[config.mk]
export PLATFORM = ihp-sg13g2
export DESIGN_NAME = pipe_ctrl
export DESIGN_NICKNAME = d
export VERILOG_FILES = /design/src/rtl/pipe_pkg.sv /design/src/rtl/stall_wdog.sv /design/src/rtl/pipe_ctrl.sv
export SDC_FILE = /design/constraint.sdc
export NUM_CORES = 1
export LEC_CHECK = 0
export BUFFER_PORTS_ARGS = -buffer_cell sg13g2_buf_2
export CAP_MARGIN = 20
export CORE_ASPECT_RATIO = 0.7
export CORE_UTILIZATION = 40
export DETAILED_ROUTE_END_ITERATION = 10
export GPL_TIMING_DRIVEN = 1
export PLACE_DENSITY_LB_ADDON = 0.08
export SYNTH_ARGS = -nofsm -noshare
export SYNTH_HDL_FRONTEND = slang
export SYNTH_SLANG_ARGS = --single-unit
[constraint.sdc]
create_clock -name clk -period 1.11 [get_ports clk]
set_input_delay 0.222 -clock clk [delete_from_list [all_inputs] [get_ports clk]]
set_output_delay 0.222 -clock clk [all_outputs]
set_load 0.005 [all_outputs]
[src/rtl/pipe_pkg.sv]
// Shared stage indices, redirect FSM encoding and helpers for the pipeline controller.
package pipe_pkg;

    localparam int unsigned STG_PC = 0;
    localparam int unsigned STG_IF = 1;
    localparam int unsigned STG_ID = 2;
    localparam int unsigned STG_EX = 3;
    localparam int unsigned STG_LS = 4;
    localparam int unsigned STG_WB = 5;

    typedef enum logic [0:0] {
        StIdle  = 1'b0,
        StRedir = 1'b1
    } redir_state_e;

    function automatic int unsigned clamp_depth(input int unsigned depth,
                                                input int unsigned nstage);
        return (depth > nstage) ? nstage : depth;
    endfunction

endpackage

[src/rtl/stall_wdog.sv]
// Stall watchdog: counts consecutive stalled cycles and raises a sticky timeout flag.
module stall_wdog
    import pipe_pkg::*;
#(
    parameter int unsigned TMO_W = 8
) (
    input  logic clk,
    input  logic rst,
    input  logic stall,
    output logic tmo
);

    localparam logic [TMO_W-1:0] CntMax = '1;

    logic [TMO_W-1:0] cnt_q, cnt_d;
    logic             tmo_q, tmo_d;

    always_comb begin
        cnt_d = '0;
        if (stall) begin
            cnt_d = (cnt_q == CntMax) ? cnt_q : cnt_q + 1'b1;
        end
        // Flag follows one cycle after the counter sits at its ceiling.
        tmo_d = tmo_q | (cnt_q == CntMax);
    end

    always_ff @(posedge clk) begin
        if (rst) begin
            cnt_q <= '0;
            tmo_q <= 1'b0;
        end else begin
            cnt_q <= cnt_d;
            tmo_q <= tmo_d;
        end
    end

    assign tmo = tmo_q;

endmodule

[src/rtl/pipe_ctrl.sv]
// Pipeline hazard controller: decodes stall/flush requests per stage and tracks a
// pending fetch redirect until the IFU accepts it.
module pipe_ctrl
    import pipe_pkg::*;
#(
    parameter int unsigned                  NSTAGE      = 6,
    parameter int unsigned                  NSTALL      = 3,
    parameter int unsigned                  NFLUSH      = 3,
    parameter int unsigned                  AW          = 32,
    parameter logic [NSTALL*8-1:0]          STALL_DEPTH = {8'd3, 8'd4, 8'd3},
    parameter logic [NFLUSH*(NSTAGE-2)-1:0] FLUSH_MASK  = {4'b0001, 4'b0011, 4'b0001},
    parameter int unsigned                  TMO_W       = 8
) (
    input  logic                 clk,
    input  logic                 rst,
    input  logic [NSTALL-1:0]    stallreq_i,
    input  logic [NFLUSH-1:0]    flushreq_i,
    input  logic [NFLUSH*AW-1:0] flush_pc_i,
    output logic [NSTAGE-1:0]    stall_o,
    output logic [NSTAGE-3:0]    flush_o,
    output logic                 redirect_valid_o,
    output logic [AW-1:0]        redirect_pc_o,
    input  logic                 redirect_ready_i,
    output logic                 stall_tmo_o
);

    redir_state_e state_q, state_d;
    logic [AW-1:0] pc_q, pc_d;
    logic [AW-1:0] sel_pc;
    logic          sel_found;
    logic          redir_force;

    // A redirect still pending while reset is asserted must not hold the front end.
    assign redir_force = (state_q == StRedir) && !rst;

    always_comb begin
        stall_o = '0;
        for (int unsigned i = 0; i < NSTALL; i++) begin
            if (stallreq_i[i]) begin
                for (int unsigned k = 0; k < NSTAGE; k++) begin
                    if (k < clamp_depth(32'(STALL_DEPTH[i*8 +: 8]), NSTAGE)) begin
                        stall_o[k] = 1'b1;
                    end
                end
            end
        end
        if (redir_force) begin
            stall_o[STG_PC] = 1'b1;
            stall_o[STG_IF] = 1'b1;
        end
    end

    always_comb begin
        flush_o = '0;
        for (int unsigned j = 0; j < NFLUSH; j++) begin
            if (flushreq_i[j]) begin
                flush_o = flush_o | FLUSH_MASK[j*(NSTAGE-2) +: (NSTAGE-2)];
            end
        end
    end

    // Lowest-index flush source wins the redirect target.
    always_comb begin
        sel_pc    = '0;
        sel_found = 1'b0;
        for (int unsigned j = 0; j < NFLUSH; j++) begin
            if (flushreq_i[j] && !sel_found) begin
                sel_pc    = flush_pc_i[j*AW +: AW];
                sel_found = 1'b1;
            end
        end
    end

    always_comb begin
        state_d = state_q;
        pc_d    = pc_q;
        unique case (state_q)
            StIdle: begin
                if (sel_found) begin
                    state_d = StRedir;
                    pc_d    = sel_pc;
                end
            end
            StRedir: begin
                if (sel_found) begin
                    pc_d = sel_pc;
                end else if (redirect_ready_i) begin
                    state_d = StIdle;
                end
            end
            default: state_d = StIdle;
        endcase
    end

    always_ff @(posedge clk) begin
        if (rst) begin
            state_q <= StIdle;
            pc_q    <= '0;
        end else begin
            state_q <= state_d;
            pc_q    <= pc_d;
        end
    end

    assign redirect_valid_o = (state_q == StRedir);
    assign redirect_pc_o    = pc_q;

    stall_wdog #(
        .TMO_W(TMO_W)
    ) u_stall_wdog (
        .clk  (clk),
        .rst  (rst),
        .stall(|stall_o),
        .tmo  (stall_tmo_o)
    );

endmodule

# After elaboration in Yosys (flattened, before gate mapping)
# Cells that the tools add are included.
# word_totals
register_bits,42
input_bits,105
output_inout_bits,44
elab_cells,35
# op_classes
add_sub_neg,1
eq_ne,1
muxes,18
n_bitwise,3
reduce_logical,8
# op_table
cell,n
$mux W32,4
$add A8 B1 Y8 const B,1
$eq A8 B8 Y1 const B,1
$mux W1,8
$mux W3,2
$mux W2,2
$mux W4,1
$reduce_or A4 Y1,1
$logic_and A1 B1 Y1,3
$logic_not A1 Y1,3
$not A1 Y1,2
$pmux W1 S2,1
$reduce_or A2 Y1,1
$or A1 B1 Y1,1

# Logic depth before layout (Yosys ltp)
# Gate-level depths: netlist (run 1).
# depth
ltp_word,9
ltp_mapped,6
depth_no_buf,4

# Cells and area by module
# From an unflattened synthesis (run 1), not the netlist that was laid out.
# unflattened
hier_cells,309
area_unflattened_um2,4583.2
# by_module_without_submodules
module,instances,cells_per_inst,area_each_um2,seq_area_each_um2
pipe_ctrl,1,266,3808.4,1616.6
stall_wdog,1,43,774.7,440.9

# Worst setup path after synthesis (run 1)
# Ideal clock, no wire load.
# synth_path
path_kind,input -> output
from,in flushreq_i[1]
to,out flush_o[0]
arrival_time_ps,765
required_ps,888
setup_slack_ps,123
stages,5
path_cell_list,buf_8 nor3_2 buf_8 inv_1 buf_1
# synth_between
elab_chain_len,2
# synth_rtl
item,line,text
start: declaration,pipe_ctrl.sv:17,"input logic [NFLUSH-1:0] flushreq_i,"
$mux W2,pipe_ctrl.sv:56,if (flushreq_i[j]) begin
$mux W1,pipe_ctrl.sv:56,
end: declaration,pipe_ctrl.sv:20,"output logic [NSTAGE-3:0] flush_o,"
# No other way between the ends.

# Worst setup path after layout (run 1)
# layout_path
from,"reg state_q, in the netlist redirect_valid_o"
to,out stall_o[0]
# layout_between
elab_chain_len,2
# layout_rtl
item,line,text
start: declaration,pipe_ctrl.sv:27,"redir_state_e state_q, state_d;"
start signal: assignment,pipe_ctrl.sv:97,state_q <= StIdle;
start signal: assignment,pipe_ctrl.sv:100,state_q <= state_d;
$logic_and A1 B1 Y1,pipe_ctrl.sv:34,assign redir_force = (state_q == StRedir) && !rst;
$mux W2,pipe_ctrl.sv:47,if (redir_force) begin
end: declaration,pipe_ctrl.sv:19,"output logic [NSTAGE-1:0] stall_o,"
# No other way between the ends.

==> results of run 1 <==
kinds of logic (layout without fill, tap and decap cells):
kind of cell	after synthesis	in the layout	synth area share [%]
DFF	42	42	47.4
AOI/OAI and AO/OA	108	108	26.8
and+or+nand+nor	58	58	12.9
other	2	46	0.334
buffers and inverters	69	237	12.6
final timing paths:
kind | to | slack (ns)
setup reg to reg | u_stall_wdog.cnt_q[7] | 0.20
hold / removal | redirect_valid_o | 0.15
hold reg to reg | u_stall_wdog.tmo | 0.30
setup / recovery | stall_o[0] | 0.16
cell type report:
type | count | area (um^2)
clock buffer | 9 | 131
clock inverter | 6 | 32.7
fill | 595 | 4120
inverter | 40 | 218
multi-input combinational | 166 | 1720
sequential | 42 | 2060
tie | 46 | 334
timing repair buffer | 182 | 1680
stage by stage:
stage / hold slack (ns) / cell area, um^2
after floorplan: 0.268 / 4660
after global placement: 0.288 / 6010
after detailed placement: 0.290 / 6010
after CTS: 0.143 / 6180
after global routing: 0.132 / 6180
final: 0.146 / 6180
sequential cells by signal (all words and copies together) (netlist names):
| signal | cells |
|---|---|
| u_stall_wdog.cnt_q | 8 |
| redirect_pc_o | 32 |
| redirect_valid_o | 1 |
| u_stall_wdog.tmo | 1 |
where the power goes:
group	total (mW)	internal (mW)	switching, mW
clock network	0.663	0.314	0.349
registers	2.18	2.15	0.0347
logic	0.471	0.248	0.223
total	3.32	2.71	0.607
metal layers:
| layer | track usage [%] | routed length (um) | vias up | share of wire, % |
|---|---|---|---|---|
| Metal1 | - | - | 1388 | - |
| Metal2 | 19.5 | 5880 | 1138 | 50 |
| Metal3 | 14.0 | 5710 | 28 | 49 |
| Metal4 | 0 | 136 | 0 | 1.2 |
| Metal5 | 0 | 0 | - | 0 |
cells in the final DEF, fill, tap and decap left out, types with 3 or more instances in the layout:
| cell type | synthesis | final |
|---|---|---|
| sg13g2_a21oi_1 | 8 | 8 |
| sg13g2_a221oi_1 | 34 | 34 |
| sg13g2_buf_4 | 0 | 9 |
| sg13g2_nor2_1 | 3 | 3 |
| sg13g2_buf_2 | 2 | 154 |
| sg13g2_inv_1 | 40 | 46 |
| sg13g2_dfrbpq_1 | 42 | 42 |
| sg13g2_nand2b_1 | 34 | 34 |
| sg13g2_o21ai_1 | 66 | 66 |
| sg13g2_nand3_1 | 4 | 4 |
| sg13g2_tielo | 1 | 4 |
| sg13g2_buf_8 | 7 | 5 |
| sg13g2_and4_1 | 4 | 4 |
| sg13g2_buf_1 | 20 | 23 |
| sg13g2_tiehi | 1 | 42 |
| sg13g2_nor3_1 | 5 | 5 |
==> run summary, run 1 <==
The register area share after synthesis is 47.4%. CTS placed an instance of sg13g2_buf_4 at the clock tree root. The logs give 1 for the number of synthesis warnings and 0.0103 mm^2 for the area of the placeable core.

Counting instances in the post-synthesis netlist gives the leading cell types as 66 x sg13g2_o21ai_1, 42 x sg13g2_dfrbpq_1, 40 x sg13g2_inv_1, 34 x sg13g2_a221oi_1, 34 x sg13g2_nand2b_1. Between clock sinks in the finished design, the worst skew comes to 0.00133 ns. Once routing completed, OpenROAD measured the worst setup slack at 0.158 ns. TritonCTS built the clock tree. The run gives 0 as the total count of hold-check failures in the final report. Global routing finished with a remaining overflow of 0. The flip-flop and latch count after synthesis is 42, and the final-stage net count is 592.

Along the worst path, the maximum fanout reaches 4. Using the TritonRoute via totals, the vias-per-cell ratio works out to 5.20. The first global-routing pass estimated 17700 um of wire. The row count was 22; the number of sinks driven by the clock tree was 42. Global routing used 8.18% of the available tracks across all layers. After clock tree synthesis, the clock-pin slew on the worst setup and hold paths is 0.04 ns.

After routing, the total negative slack on setup checks comes to 0 ns. The tool flagged a number of max-cap violations equal to 0. The number of cells on the worst reg-to-reg path is 3. In the final layout, the share of cells above drive strength 1 is 34.6%. Summed over all cells, the static leakage comes to 289 nW. The number of global-route vias before repair was 2678. Critical path class: register to output port. At the later pin of the worst-skew pair, clock insertion delay measures 0.23 ns.

The logs give 6.09 mV for the maximum vdd ir drop and 0 for the antenna violation net count after detailed routing. The pre-antenna-repair detailed-routing pass consisted of 4 iterations. The worst path required time is 0.89 ns, and the slew at the pin closest to its max-slew limit is 0.205 ns. The worst hold path passes through 2 cells. The critical path launch point type is a register. Entering global routing, the biggest net connects 9 pins. Dividing the detail-routed wire length by the instance count gives 23.9 um. The cell with the most instances after synthesis was sg13g2_o21ai_1. The buffer count from post-CTS setup fixing was 0. The count of buffers from port buffering works out to 144. The number of design rule violations left after detail routing is 0. Ranked by total cell area, the synthesized netlist is headed by sg13g2_dfrbpq_1 47%, sg13g2_o21ai_1 14%, sg13g2_a221oi_1 11%. The number of max-fanout violations in the final report came out at 0. Dividing total power by cell area gives a power density of 537 mW/mm^2.

STA puts the critical path data arrival time at 0.73 ns. The count of pins over their slew limit is 0. Headroom to the max-slew limit came out at 91.8%. The number of top-level pins was 149.

Relative to the synthesized area, the layout overhead comes to 42.3%. The synthesized netlist contains 21 unique library cells. The tools report the cell area after synthesis as 0.00434 mm^2. The startpoint of the tightest hold check path was rst. Initial antenna violation count: 0. Setup repair after global routing left no endpoint under its margin.

The post-cts hold buffer count is 0, and the pre-CTS setup slack is 0.0273 ns. The post-layout minimum cycle time came out at 0.952 ns. The run gives 476 as the count of placed standard cells including taps.

Category of the worst setup path capture point: an output port. The kind of cell with the highest combined delay along the critical path is flip-flops. The cell at the slowest stage of the critical path was sg13g2_dfrbpq_1. Traced cell by cell, the critical path runs through inv_1, o21ai_1, buf_2. In this run the biggest area consumer among cell types represents 47.4% of the synthesized area. The tools report the detailed placement HPWL as 9810 um. The run finished with clean final reports.

The routability congestion estimate was 0.582. Once the floorplan was initialized, standard cells occupied 42.2% of the core. The logic depth of the worst setup path including buffers is 3. The delay of the slowest critical-path stage was 0.21 ns. The number of non-filler instances in the completed layout is 491, and the number of gates resized after CTS is 0. The die covers 0.0195 mm^2. The critical path contains buffers and inverters numbering 2 combined. Synthesis handed over a netlist of 279 instances.

The prevailing post-synth register cell is sg13g2_dfrbpq_1. The floorplan step set the die height to 122 um. Cells fill 60.0% of the core in the end. In this run the number of H-tree levels came out at 3. The repair_antennas step left the layout with diodes totalling 0. Tracing the worst setup path back leads to its startpoint at redirect_valid_o. The ratio of final minimum period to clock period works out to 85.8%.

The routed layout has 2554 vias. After detailed routing, the total wire length is 11700 um. The biggest area contributor in the post-synthesis netlist is sg13g2_dfrbpq_1.

Summing internal, switching and leakage power gives 3.32 mW. Setup violations remaining at the end of the flow were counted as 0. Number of tap instances: 0.

For the maximum clock path buffer count, the log shows 2. The startpoint identified for the worst register-to-register timing path is u_stall_wdog.cnt_q[1]. The worst hold path belongs to the class input pin to register.

The maximum clock rate is 1050 MHz, and the number of DRC violations after detailed-routing iteration 0 is 90. A synthesized cell averages 15.6 um^2. The number of clock buffers added by TritonCTS is 9.

The horizontal extent of the die came out at 160 um.
Note: power is estimated with default switching activity, not from simulation.
==> inputs of run 2 (changes only) <==
- CORE_ASPECT_RATIO: 0.7 -> 0.9
==> run summary, run 2 (synthesis gave the netlist of run 1 again) <==
The maximum clock path buffer count was 2; the buffer count from post-CTS setup fixing was 0. The logs give 25 for the row count and 606 for the fill cell total of the finished layout. Setup repair after global routing left no endpoint under its margin. Final-stage net count: 589. For the final routed database, the setup TNS stands at 0 ns. For the routed length on Metal4, the log shows 215 um. The run gives 0.89 ns as the worst path required time. The placed instances occupy a cell area of 0.00597 mm^2. Net switching is 18.5% of the power. After routing the design area is 0.00613 mm^2. The number of iterations in the first detailed-routing pass was 4. The maximum vdd ir drop was 9.32 mV.

The area of all sequential standard cells is 0.00206 mm^2, and the die outline height is 134 um. The post-layout minimum cycle time is 0.930 ns, and the internal power component is 2.70 mW. For the pin with the worst max-slew slack, the measured transition is 0.337 ns. Of the available clock period, the critical path in the final layout requires 83.7%. The number of design rule violations left after detail routing is 0, and the clock power share is 20.3%. The core region is 0.0103 mm^2. Buffers placed on the I/O ports in this run total 144.

The first routing iteration left 144 violations. The tool flagged a number of max-cap violations equal to 0. Dividing the detail-routed wire length by the instance count gives 23.7 um.

From synthesis to final layout, the design area changed by 41.3%. The library cell used most frequently in the layout, excluding fill and tap cells, is sg13g2_buf_2. TritonCTS built the clock tree. In this run the tightest slew margin relative to its limit is 86.6%. The run gives 0.613 mW as the net switching power.

In this run, flip-flops and latches consume 65.8% of the power. The logs give 0 for the initial antenna violation count and 0 for the number of gates resized after CTS. After layout, the design draws a total of 3.32 mW.

The run gives 0 as the total count of hold-check failures in the final report. The critical path goes through buf_2, nor3_2, buf_1, inv_1, buf_2. The tools report the Metal2 layer wirelength in the final routing as 6320 um. The number of clock buffers added by TritonCTS is 9. The combinational group share of total power was 13.9%. The most numerous cell type found on the critical path is sg13g2_buf_2. The startpoint identified for the worst register-to-register timing path is u_stall_wdog.cnt_q[1]. The number of global-route vias before repair was 2711; the flip-flop count of the largest register after layout was 32. The first global-routing pass estimated 17500 um of wire. The detailed placement HPWL came out at 9690 um. The antenna violation net count after detailed routing is 0. The arrival time of the worst setup path was 0.71 ns; the pre-CTS setup slack was 0.0759 ns.

Between clock sinks in the finished design, the worst skew comes to 0.00623 ns. The run gives 0.147 ns as the worst slack on hold paths. For the total Metal3 wirelength after detailed routing, the log shows 5020 um. At the later pin of the worst-skew pair, clock insertion delay measures 0.23 ns.

The largest net degree at the start of global routing is 9. CTS built an H-tree with a depth of 3. The horizontal extent of the die is 145 um.

Measured on the finished design, the core utilization comes to 59.3%. Top layer reached by signal wires: Metal4. The initial utilization of the core area, before any placement, comes to 42.0%.

The post-cts hold buffer count is 0. The start point of the critical path is flushreq_i[1]. The repair_antennas step left the layout with diodes totalling 0. The fraction of final layout cells with drive strength greater than 1 came out at 35.0%.

Wires add up to 11600 um. The overall routing resource usage was 8.15%. During tapcell insertion the tool placed 0 well taps.

The clock slew seen by the registers of the worst setup and hold paths was 0.04 ns; the static leakage was 293 nW. The root buffer cell chosen for the clock tree is sg13g2_buf_4. At the end of routability-driven placement, the weighted congestion stood at 0.571. The critical path class is input pin to output port.

Setup violations remaining at the end of the flow were counted as 0. For the total global routing overflow, the log shows 0. The min-delay analysis places its worst path in the category input pin to register. The cell at the slowest stage of the critical path was sg13g2_buf_1. Along the worst path, the maximum fanout reaches 5. The tree built by TritonCTS fans out to 42 sinks. The power density over the cells came out at 541 mW/mm^2.

The finished layout holds 488 standard cells, fillers aside. The average vias per placed instance was 5.07; the overall die area was 0.0194 mm^2. Summing all multi-input logic gate instances after layout gives 0.00172 mm^2. The tools report the critical path launch point type as an input pin. The number of max-fanout violations in the final report is 0. For the count of pins over their slew limit, the log shows 0. In this design, the stage delay of the slowest critical-path cell is 0.15 ns.

For the count of placed standard cells including taps, the log shows 473. The tools report the category of the worst setup path capture point as an output port. Timing would allow up to 1080 MHz. Pin placement for this block handled 149 I/O pins.

The run finished with clean final reports. In the layout the commonest cells are 156 x sg13g2_buf_2, 66 x sg13g2_o21ai_1, 46 x sg13g2_inv_1. In this run the most critical hold path is launched from rst. Setup slack on the critical path of the routed design comes to 0.180 ns. Detailed routing inserted a total of 2475 vias.
[run 2: cell count changes in the layout (fill, tap and decap cells not counted)]
cell	previous run	this run
sg13g2_buf_1	23	19
sg13g2_buf_2	154	156
sg13g2_buf_8	5	3
sg13g2_buf_4	9	10
[run 2: path summary, 6_finish.rpt]
kind	slack (ns)	end	cells past startpoint
hold reg to reg	0.29	u_stall_wdog.tmo	2
setup reg to reg	0.19	u_stall_wdog.cnt_q[6]	3
setup / recovery	0.18	flush_o[0]	5
hold / removal	0.15	redirect_valid_o	2
[run 2: final cells by class]
cell class | count | share of cell area, %
flip-flops and latches | 42 | 33.5
clock inverters | 6 | 0.532
repair buffers | 179 | 26.7
multi-input cells | 166 | 28.1
inverters | 40 | 3.55
clock buffers | 9 | 2.13
tie cells | 46 | 5.44
[run 2: critical path, delay by kind of cell]
family	cells	cell delay, ns
buffers and inverters	4	0.35
and+or+nand+nor	1	0.13
[run 2: power by group through the flow]
stage / clock [mW] / sequential (mW) / combinational, mW
after CTS: 0.708 / 2.18 / 0.462
after floorplan: 0 / 2.20 / 0.209
after global routing: 0.764 / 2.19 / 0.516
after global placement: 0 / 2.20 / 0.457
final: 0.675 / 2.18 / 0.461
after detailed placement: 0 / 2.21 / 0.461
[run 2: per-layer routing]
| metal | global-route usage (%) | up-vias |
|---|---|---|
| Metal4 | 0.171 | 0 |
| Metal3 | 13.0 | 32 |
| Metal5 | 0 | - |
| Metal1 | - | 1377 |
| Metal2 | 20.5 | 1066 |
==> inputs of run 3 (changes only) <==
- ABC_AREA: default -> 1
- clock period: 1.11 -> 0.95 ns (I/O delays scaled with it)
==> run summary, run 3 <==
The number of max-fanout violations in the final report is 0, and the synthesized area per cell is 14.3 um^2. In the final timing run, aggregate negative setup slack is 0 ns. The tightest min-delay check is of the input pin to register type. In the routed layout, each cell is associated on average with a via count of 4.78.

Clock latency on the worst-skew pair, taken at its later pin, is 0.23 ns. The top cell types in the final layout, fill and taps aside, are 149 x sg13g2_buf_2, 90 x sg13g2_nand2_1, 43 x sg13g2_a21oi_1. The worst setup path is launched from a register. For the number of DRC violations after detailed-routing iteration 0, the log shows 111. Sequential elements use 48.3% of the synthesized area. After layout, the worst path uses 92.8% of the clock period. The horizontal extent of the die was 144 um; the flip-flop count of the largest register after layout was 32. The overall routing resource usage is 7.80%, and the die outline height is 133 um. The delay of the slowest critical-path stage came out at 0.19 ns. Critical path class: register to output port. For the worst setup path, the data required time is 0.76 ns. Cell with the most instances after synthesis: sg13g2_nand2_1.

Clock-pin slew was measured on the worst setup and hold paths at 0.04 ns. The clock passes through at most 2 buffers. The total overflow left after global routing is 0.

The logs give 620 for the final-stage net count and 0 for the count of pins over their slew limit. The arrival time of the worst setup path is 0.69 ns. Leaving out fill and tap cells, the most frequent cell in the layout is sg13g2_buf_2. Wire length of the first global-routing pass: 16600 um. For the minimum setup slack in the final design, the log shows 0.0680 ns. Timing analysis after detailed placement gives a worst setup slack of -0.0277 ns. After synthesis, the most frequently instantiated cells are 92 x sg13g2_nand2_1, 43 x sg13g2_a21oi_1, 42 x sg13g2_dfrbpq_1, 34 x sg13g2_nor2_1, 31 x sg13g2_nand3_1. The final layout contains routed wiring with a total length of 11100 um. The run gives 0 as the number of antenna cells inserted. The synthesized netlist cell count is 299. The average wire per standard cell was 21.4 um. Clock tree root buffer cell: sg13g2_buf_4.

The run gives 2598 as the number of global-route vias before repair. The worst setup path is captured at an output port. Detailed placement finished with a half-perimeter wire length of 9410 um. The maximum clock rate is 1130 MHz.

The run gives 0.0191 mm^2 as the overall die area. 149 I/O pins were placed. The post-layout minimum cycle time works out to 0.882 ns. Broken down by cell family, the worst path's largest delay share belongs to flip-flops. Once placement finished, the instance area stood at 0.00607 mm^2. Flip-flop and latch count after synthesis: 42.

The tools report the worst slew slack as a fraction of its limit as 93.4%. H-tree depth reported by CTS: 3. Among all stages on the critical path, the largest delay is contributed by sg13g2_dfrbpq_1. After synthesis, the cell types taking the most area are sg13g2_dfrbpq_1 48%, sg13g2_nand2_1 16%, sg13g2_a21oi_1 9.2%. The antenna violation net count after detailed routing was 0; the fraction of final layout cells with drive strength greater than 1 was 35.1%.

The critical path goes through nand2_2, nand3_1, buf_2. After floorplanning, the core was divided into 25 placement rows. The relative area change from synthesis to final layout is 47.1%. The area of the placeable core is 0.0103 mm^2, and the number of sinks driven by the clock tree is 42.

The effective utilization at floorplan was 41.6%. The analysis attributes to cell leakage a power of 282 nW. The logs give 9 for the largest net degree at the start of global routing and 0.00190 ns for the clock tree skew after final layout. TritonCTS created 9 clock buffers.

The count of buffers from port buffering was 144; the post-cts hold buffer count was 0. The worst-case IR drop observed on VDD is 7.65 mV. The number of design rule violations left after detail routing was 0.

In this run the biggest area consumer among cell types represents 48.3% of the synthesized area. For the number of tap instances, the log shows 0. The number of violations of the max-capacitance limit came out at 0. The total count of hold-check failures in the final report was 0. After routing the design area is 0.00627 mm^2. The most used flip-flop cell after synthesis is sg13g2_dfrbpq_1.

The initial antenna violation count is 0. The run finished with clean final reports. The synthesized netlist contains 19 unique library cells. The cell area that synthesis handed to floorplanning was 0.00426 mm^2. Along the worst path, the maximum fanout reaches 3.

Routability congestion estimate: 0.557. Setup violations remaining at the end of the flow were counted as 0. TritonCTS built the clock tree.

The slew at the pin closest to its max-slew limit came out at 0.165 ns. Dividing total power by cell area gives a power density of 618 mW/mm^2. The largest total area in the synthesized netlist belongs to sg13g2_dfrbpq_1.

The number of synthesis warnings came out at 1. Setup repair after global routing left no endpoint under its margin. Summing over every cut layer, the via total after detailed routing is 2480. The pre-antenna-repair detailed-routing pass consisted of 4 iterations. The total buffers and inverters traversed by the critical path came out at 1.
run 3: cell types whose count changed in the layout (fill, tap and decap cells not counted), sizes merged, moves of 4 or more:
cell,change
nor3,-4
xnor2,+5
buf,+8
nor2,+31
nand3,+27
nand2b,-32
a221oi,-34
nand2,+92
inv,-32
and4,-4
o21ai,-62
a21oi,+35
run 3: final timing paths:
path,from,to,slack [ns],cells after the start
hold reg to reg,u_stall_wdog.cnt_q[0],u_stall_wdog.cnt_q[0],0.30,1
setup / recovery,redirect_valid_o,stall_o[0],0.07,3
setup reg to reg,u_stall_wdog.cnt_q[0],u_stall_wdog.cnt_q[4],0.09,5
hold / removal,redirect_ready_i,redirect_valid_o,0.11,2
run 3: through the flow:
stage,hold WS (ns),util (%),power [mW],instances
finish,0.107,61.2,3.87,519
global route,0.0812,61.2,4.04,519
CTS,0.0939,60.9,3.90,517
detailed placement,0.292,59.3,3.10,502
global placement,0.285,59.3,3.09,502
floorplan,0.271,-,2.79,343
run 3: cell type report:
type                       instances  area [um^2]
clock buffer                       9          131
clock inverter                     6         32.7
inverter                           8         47.2
timing repair buffer             187         1820
sequential                        42         2060
fill                             591         3980
multi-input combinational        221         1850
tie                               46          334
run 3: cells by family (layout without fill, tap and decap cells):
| family | after synthesis | after routing | synth area share (%) |
|---|---|---|---|
| compound gates | 50 | 50 | 10.8 |
| xor+xnor | 5 | 5 | 1.70 |
| flops | 42 | 42 | 48.3 |
| other cells | 2 | 46 | 0.341 |
| simple gates | 166 | 166 | 30.7 |
| buf+inv | 34 | 210 | 8.22 |
run 3: worst reg2reg max path: stages (launching register included):
cell and delay (ns):
sg13g2_dfrbpq_2 0.21, sg13g2_nand2_2 0.06, sg13g2_nor3_2 0.10, sg13g2_nand4_1 0.17, sg13g2_buf_2 0.13, sg13g2_a21oi_1 0.07
run 3: timing repair:
item	in CTS	in global routing
setup buffers	0	2
endpoints found under the setup margin	1	6
pin swaps	1	2
cloned	0	0
resized for setup	1	5
run 3: power breakdown:
group / internal (mW) / switching (mW)
clock: 0.368 / 0.433
combinational: 0.289 / 0.245
sequential: 2.50 / 0.0350
run 3: per-layer routing:
layer,track usage (%),vias up,wire length [um]
Metal5,0,-,0
Metal4,0.119,0,230
Metal3,12.3,44,4810
Metal2,19.5,1054,6050
Metal1,-,1382,-
